### config.mk
export PLATFORM = asap7
export DESIGN_NAME = fir_mac_engine
export DESIGN_NICKNAME = d
export VERILOG_FILES = /design/src/rtl/fir_mac_engine.sv
export SDC_FILE = /design/constraint.sdc
export NUM_CORES = 1
export LEC_CHECK = 0
export ABC_CLOCK_PERIOD_IN_PS = 2440
export BUFFER_PORTS_ARGS = -buffer_cell BUFx2_ASAP7_75t_R
export CAP_MARGIN = 20
export CORE_MARGIN = 1
export CORE_UTILIZATION = 50
export CORNER = WC
export DETAILED_ROUTE_END_ITERATION = 10
export PLACE_DENSITY = 0.74
export RECOVER_POWER = 25
export SETUP_SLACK_MARGIN = 30.0
export SYNTH_ARGS = -nofsm -noshare
export SYNTH_HDL_FRONTEND = slang
export SYNTH_SLANG_ARGS = --single-unit
### constraint.sdc
# times in ps, capacitances in fF
create_clock -name clk -period 2440 [get_ports clk]
set_input_delay 366 -clock clk [delete_from_list [all_inputs] [get_ports clk]]
set_output_delay 366 -clock clk [all_outputs]
set_load 5 [all_outputs]
### src/rtl/fir_mac_engine.sv
`timescale 1ns/1ps
// Time-multiplexed multi-channel FIR core: one signed MAC per cycle shared by all
// channels, with a double-buffered coefficient bank that is only swapped between passes.
module fir_mac_engine #(
    parameter int unsigned NTaps      = 11,
    parameter int unsigned DataWidth  = 8,
    parameter int unsigned CoeffWidth = 8,
    parameter int unsigned NChannels  = 2,
    localparam int unsigned AccWidth  = DataWidth + CoeffWidth + $clog2(NTaps),
    localparam int unsigned ChW       = (NChannels > 1) ? $clog2(NChannels) : 1,
    localparam int unsigned AddrW     = (NTaps > 1) ? $clog2(NTaps) : 1
) (
    input  logic                         clk,
    input  logic                         reset,
    input  logic                         inValid,
    output logic                         inReady,
    input  logic signed [DataWidth-1:0]  inData,
    input  logic [ChW-1:0]               inChannel,
    output logic                         outValid,
    output logic signed [DataWidth-1:0]  outData,
    output logic [ChW-1:0]               outChannel,
    input  logic                         coeffWe,
    input  logic [AddrW-1:0]             coeffAddr,
    input  logic signed [CoeffWidth-1:0] coeffData,
    input  logic                         coeffCommit,
    output logic                         busy
);

    localparam int unsigned ProdW = DataWidth + CoeffWidth;
    localparam int unsigned SumW  = AccWidth + 1;

    localparam int RoundI  = 1 << (CoeffWidth - 2);
    localparam int OutMaxI = (1 << (DataWidth - 1)) - 1;
    localparam int OutMinI = -(1 << (DataWidth - 1));

    localparam logic signed [SumW-1:0] RoundBias = SumW'(RoundI);
    localparam logic signed [SumW-1:0] OutMax    = SumW'(OutMaxI);
    localparam logic signed [SumW-1:0] OutMin    = SumW'(OutMinI);

    localparam logic [1:0] S_IDLE  = 2'd0;
    localparam logic [1:0] S_MAC   = 2'd1;
    localparam logic [1:0] S_ROUND = 2'd2;
    localparam logic [1:0] S_COPY  = 2'd3;

    logic [1:0] state;
    logic [1:0] state_nxt;
    logic       pending;
    logic       pending_nxt;

    logic [ChW-1:0]              ch_q;
    logic [AddrW-1:0]            k_q;
    logic signed [AccWidth-1:0]  acc;

    logic signed [DataWidth-1:0]  taps   [NChannels][NTaps];
    logic signed [CoeffWidth-1:0] shadow [NTaps];
    logic signed [CoeffWidth-1:0] active [NTaps];

    logic                        handshake_c;
    logic                        ch_legal_c;
    logic                        addr_legal_c;
    logic                        last_tap_c;
    logic                        accept_c;
    logic signed [ProdW-1:0]     prod_c;
    logic signed [SumW-1:0]      biased_c;
    logic signed [SumW-1:0]      shifted_c;
    logic signed [DataWidth-1:0] sat_c;

    assign handshake_c  = inValid & inReady;
    assign ch_legal_c   = 32'(inChannel) < NChannels;
    assign addr_legal_c = 32'(coeffAddr) < NTaps;
    assign last_tap_c   = 32'(k_q) == (NTaps - 1);
    assign accept_c     = (state == S_IDLE) && !pending && handshake_c && ch_legal_c;

    // Full-width signed product; both operands sign-extend before the multiply.
    assign prod_c    = ProdW'(active[k_q]) * ProdW'(taps[ch_q][k_q]);
    assign biased_c  = SumW'(acc) + RoundBias;
    assign shifted_c = biased_c >>> (CoeffWidth - 1);

    always_comb begin
        sat_c = DataWidth'(shifted_c);
        if (shifted_c > OutMax) begin
            sat_c = DataWidth'(OutMax);
        end else if (shifted_c < OutMin) begin
            sat_c = DataWidth'(OutMin);
        end
    end

    // Next-state and commit-pending logic; a new commit wins over the clear in COPY.
    always_comb begin
        state_nxt   = state;
        pending_nxt = pending;
        if (coeffCommit) begin
            pending_nxt = 1'b1;
        end else if (state == S_COPY) begin
            pending_nxt = 1'b0;
        end
        case (state)
            S_IDLE: begin
                if (pending) begin
                    state_nxt = S_COPY;
                end else if (handshake_c && ch_legal_c) begin
                    state_nxt = S_MAC;
                end
            end
            S_MAC: begin
                if (last_tap_c) begin
                    state_nxt = S_ROUND;
                end
            end
            S_ROUND: state_nxt = S_IDLE;
            S_COPY:  state_nxt = S_IDLE;
            default: state_nxt = S_IDLE;
        endcase
    end

    always_ff @(posedge clk) begin
        if (reset) begin
            state   <= S_IDLE;
            pending <= 1'b0;
            busy    <= 1'b0;
            inReady <= 1'b1;
        end else begin
            state   <= state_nxt;
            pending <= pending_nxt;
            busy    <= state_nxt != S_IDLE;
            inReady <= (state_nxt == S_IDLE) && !pending_nxt;
        end
    end

    // Shadow bank takes writes in any state; active bank only changes in COPY.
    always_ff @(posedge clk) begin
        if (reset) begin
            for (int k = 0; k < int'(NTaps); k++) begin
                shadow[k] <= '0;
                active[k] <= '0;
            end
        end else begin
            if (coeffWe && addr_legal_c) begin
                shadow[coeffAddr] <= coeffData;
            end
            if (state == S_COPY) begin
                for (int k = 0; k < int'(NTaps); k++) begin
                    active[k] <= shadow[k];
                end
            end
        end
    end

    // Only the accepted channel's delay line shifts.
    always_ff @(posedge clk) begin
        if (reset) begin
            for (int c = 0; c < int'(NChannels); c++) begin
                for (int k = 0; k < int'(NTaps); k++) begin
                    taps[c][k] <= '0;
                end
            end
        end else if (accept_c) begin
            for (int k = int'(NTaps) - 1; k > 0; k--) begin
                taps[inChannel][k] <= taps[inChannel][k-1];
            end
            taps[inChannel][0] <= inData;
        end
    end

    always_ff @(posedge clk) begin
        if (reset) begin
            acc        <= '0;
            k_q        <= '0;
            ch_q       <= '0;
            outValid   <= 1'b0;
            outData    <= '0;
            outChannel <= '0;
        end else begin
            outValid <= 1'b0;
            if (accept_c) begin
                acc  <= '0;
                k_q  <= '0;
                ch_q <= inChannel;
            end
            if (state == S_MAC) begin
                acc <= acc + AccWidth'(prod_c);
                if (!last_tap_c) begin
                    k_q <= k_q + AddrW'(1);
                end
            end
            if (state == S_ROUND) begin
                outValid   <= 1'b1;
                outData    <= sat_c;
                outChannel <= ch_q;
            end
        end
    end

endmodule

==> metrics.md <==
| Metric | Value |
|---|---|
| CTS sink cnt | `393` |
| Status | `finished, violations left` |
| M4 WL | `617 µm` |
| H-tree levels | `1` |
| Power Density | `1080 nW/µm²` |
| WP data required | `2547 ps` |
| # IOs | `38` |
| Setup TNS | `0 ps` |
| CP Capture Type | `flip-flop` |
| CP bufs+invs | `2` |
| Setup repair bufs after CTS | `0` |
| Placed Instances | `2393` |
| Synth warn | `6` |
| Iter 0 DRT Violations | `495` |
| Total core area | `608 µm²` |
| Rel. slew slack | `-0.530` |
| Most instantiated cells after synthesis | `DFFHQNx1, OR3x1, INVx1` |
| Top_reg_cell synth | `DFFHQNx1` |
| DIE AREA | `718 µm²` |
| M3 WL | `2880 µm` |
| Drt first pass iters | `6` |
| Fraction of layout cells with a size suffix above 1 | `0.213` |
| Cell family with most CP delay | `adder cells` |
| Fmax | `504 MHz` |
| GRT Resource Usage Total | `0.0961` |
| Drt via density | `8.29` |
| Post-synthesis net count | `2436` |
| WS Path Type | `flip-flop to flip-flop` |
| Area growth, synth to finish | `2.08%` |
| Average routed wire per standard cell | `2.42 µm` |
| ANT nets after route | `0` |
| Post-synthesis sequential area ratio | `0.373` |
| Top-area cell type share of the netlist area | `0.373` |
| DRT Wirelength | `5890 µm` |
| Hold Path Cell Cnt | `1` |
| RSZ-0062 raised after global routing | `no` |
| Fill count | `2867` |
| Largest net degree at the start of global routing | `106` |
| Leakage | `4.22 µW` |
| Area contributors post-synth | `DFFHQNx1, OAI21x1, OR3x1, FAx1, OAI22x1` |
| Synth cell types | `45` |
| Post-DP HPWL | `3960 µm` |
| Clock skew | `17.1 ps` |
| Worst Max-Slew Pin Slew | `490 ps` |
| Hold Path Class | `flip-flop to flip-flop` |
| Final max-slew violation count | `268` |
| Final std cells w/o fill | `2435` |
| DRC errors left | `0` |
| Synth Area per Inst | `0.132 µm²` |
| First-pass GRT wire length | `9360 µm` |
| Routability Congestion | `0.564` |
| Worst vdd ir | `0.484 mV` |
| Most frequent cell after synthesis | `DFFHQNx1` |
| CTS root buf | `BUFx8` |
| Diode count | `0` |
| Fin crit share | `0.813` |
| Starting Density | `0.506` |
| Final setup viols | `0` |
| Crit path arrival time | `2091 ps` |
| Post-Syn Area | `307 µm²` |
| Crit start category | `flip-flop` |
| Failing checks | `slew limit` |
| Reg2Reg Depth | `25` |
| WL M2 | `2330 µm` |
| Post-CTS resize count | `0` |
| Max-Cap Viols | `0` |
| Most frequent CP cell | `FAx1` |
| PortBufs | `37` |
| Fin. Hold Viols | `0` |
| CP max-delay cell | `DFFHQNx2` |
| # hold bufs at CTS | `0` |
| Min Tclk post-route | `1984 ps` |
| Die X-Extent | `26.8 µm` |
| #FFs+latches synth | `393` |
| Asr flop ratio synth | `0` |
| DR vias | `20200` |
| Largest stage delay, worst path | `171 ps` |
| Synth Instances | `2331` |
| Vias in the first global route | `18200` |
| Total grt overflow | `0` |
| Crit path max fanout | `26` |
| Final Net Count | `2341` |
| CTS tree | `done` |
| Cell count along the critical path | `25` |
| Worst-Skew Late Latency | `141 ps` |
| Inserted Clock Buffers | `23` |
| Die height | `26.8 µm` |
| # rows | `91` |
| Clock slew at reported path FFs | `25 ps` |
| Top cell type by total area after synthesis | `DFFHQNx1` |
| Max Buffers Root-to-Sink | `3` |
routing by layer:
metal / share of wire / track usage / vias up
M5: 0.011 / 0.0103 / 0
M1: - / - / 7592
M4: 0.10 / 0.0156 / 56
M6: 0 / 0 / 0
M3: 0.49 / 0.193 / 1204
M7: 0 / 0 / -
M2: 0.39 / 0.248 / 11300
area by class of cell:
class | instances | area (µm²) | area share
multi-input cells | 1483 | 167 | 0.531
clock inverters | 7 | 0.933 | 0.00297
flip-flops and latches | 393 | 115 | 0.366
well taps | 182 | 5.31 | 0.0169
inverters | 271 | 11.9 | 0.0381
clock buffers | 35 | 9.16 | 0.0292
repair buffers | 64 | 5.00 | 0.0159
where the power goes:
part,internal [µW],switching [µW]
Sequential,154,2.71
Clock,63.0,54.0
Combinational,25.7,34.2
placed cells by master, fill, tap and decap left out, types with 11 or more instances in the layout:
cell	count
OR4x1	11
BUFx16f	20
OAI21x1	245
AO21x1	90
OR3x1	277
FAx1	79
AND3x1	28
DFFHQNx1	390
AO32x1	23
OAI22x1	102
NAND2x1	165
AOI21x1	13
XNOR2x2	50
OR2x2	43
XOR2x2	13
OA21x2	69
AO221x1	15
NOR2x1	31
AND2x2	67
OA211x2	99
BUFx2	57
INVx1	268
through the flow:
| stage | cell area [µm²] | utilization | power [µW] | setup WS (ps) | hold slack, ps |
|---|---|---|---|---|---|
| 2_1_floorplan | 307 | - | 220 | 663 | 74.1 |
| 3_5_place_dp | 304 | 0.500 | 225 | 468 | 75.5 |
| 3_3_place_gp | 304 | 0.500 | 225 | 498 | 74.5 |
| 4_1_cts | 314 | 0.517 | 338 | 459 | 67.5 |
| 6_report | 314 | 0.516 | 337 | 456 | 68.4 |
| 5_1_grt | 314 | 0.516 | 345 | 381 | 67.1 |
kinds of logic (layout without fill, tap and decap cells):
| logic type | after synthesis | in the layout | share of synthesized area |
|---|---|---|---|
| fa+ha+maj | 88 | 88 | 0.0563 |
| simple gates | 639 | 639 | 0.185 |
| flops | 393 | 393 | 0.373 |
| xor+xnor | 64 | 64 | 0.0335 |
| buf+inv | 455 | 377 | 0.0847 |
| compound gates | 692 | 692 | 0.268 |
state kept, by name, indices dropped and copies added (netlist names), named ones only:
signal and flops:
acc 20, active 88, busy 1, ch_q 1, inReady 1, k_q 4, outChannel 1, outData 8
outValid 1, pending 1, shadow 88, state 2, taps 176
worst paths after layout:
kind / start / endpoint / slack, ps
worst max-delay path: k_q[1] / acc[18] / 456
worst min-delay path: taps[1][25] / taps[1][17] / 68
worst max register to register: k_q[1] / acc[18] / 456
worst min register to register: taps[1][25] / taps[1][17] / 68
worst reg2reg max path: stages (launching register included):
cell and delay (ps):
DFFHQNx2 171, BUFx2 117, NOR2x1 99, AO21x1 56, OA33x2 60, AO222x2 107, AND2x2 106, FAx1 130
FAx1 116, FAx1 88, INVx1 33, FAx1 103, FAx1 162, FAx1 97, OR2x2 57, AO21x1 29
AO21x1 37, AND3x1 45, OA22x2 36, AO32x1 51, AO221x1 52, AND3x1 56, OA211x2 49, OA21x2 35
OA211x2 38, AO221x1 29
(Power assumes the default switching activity.)
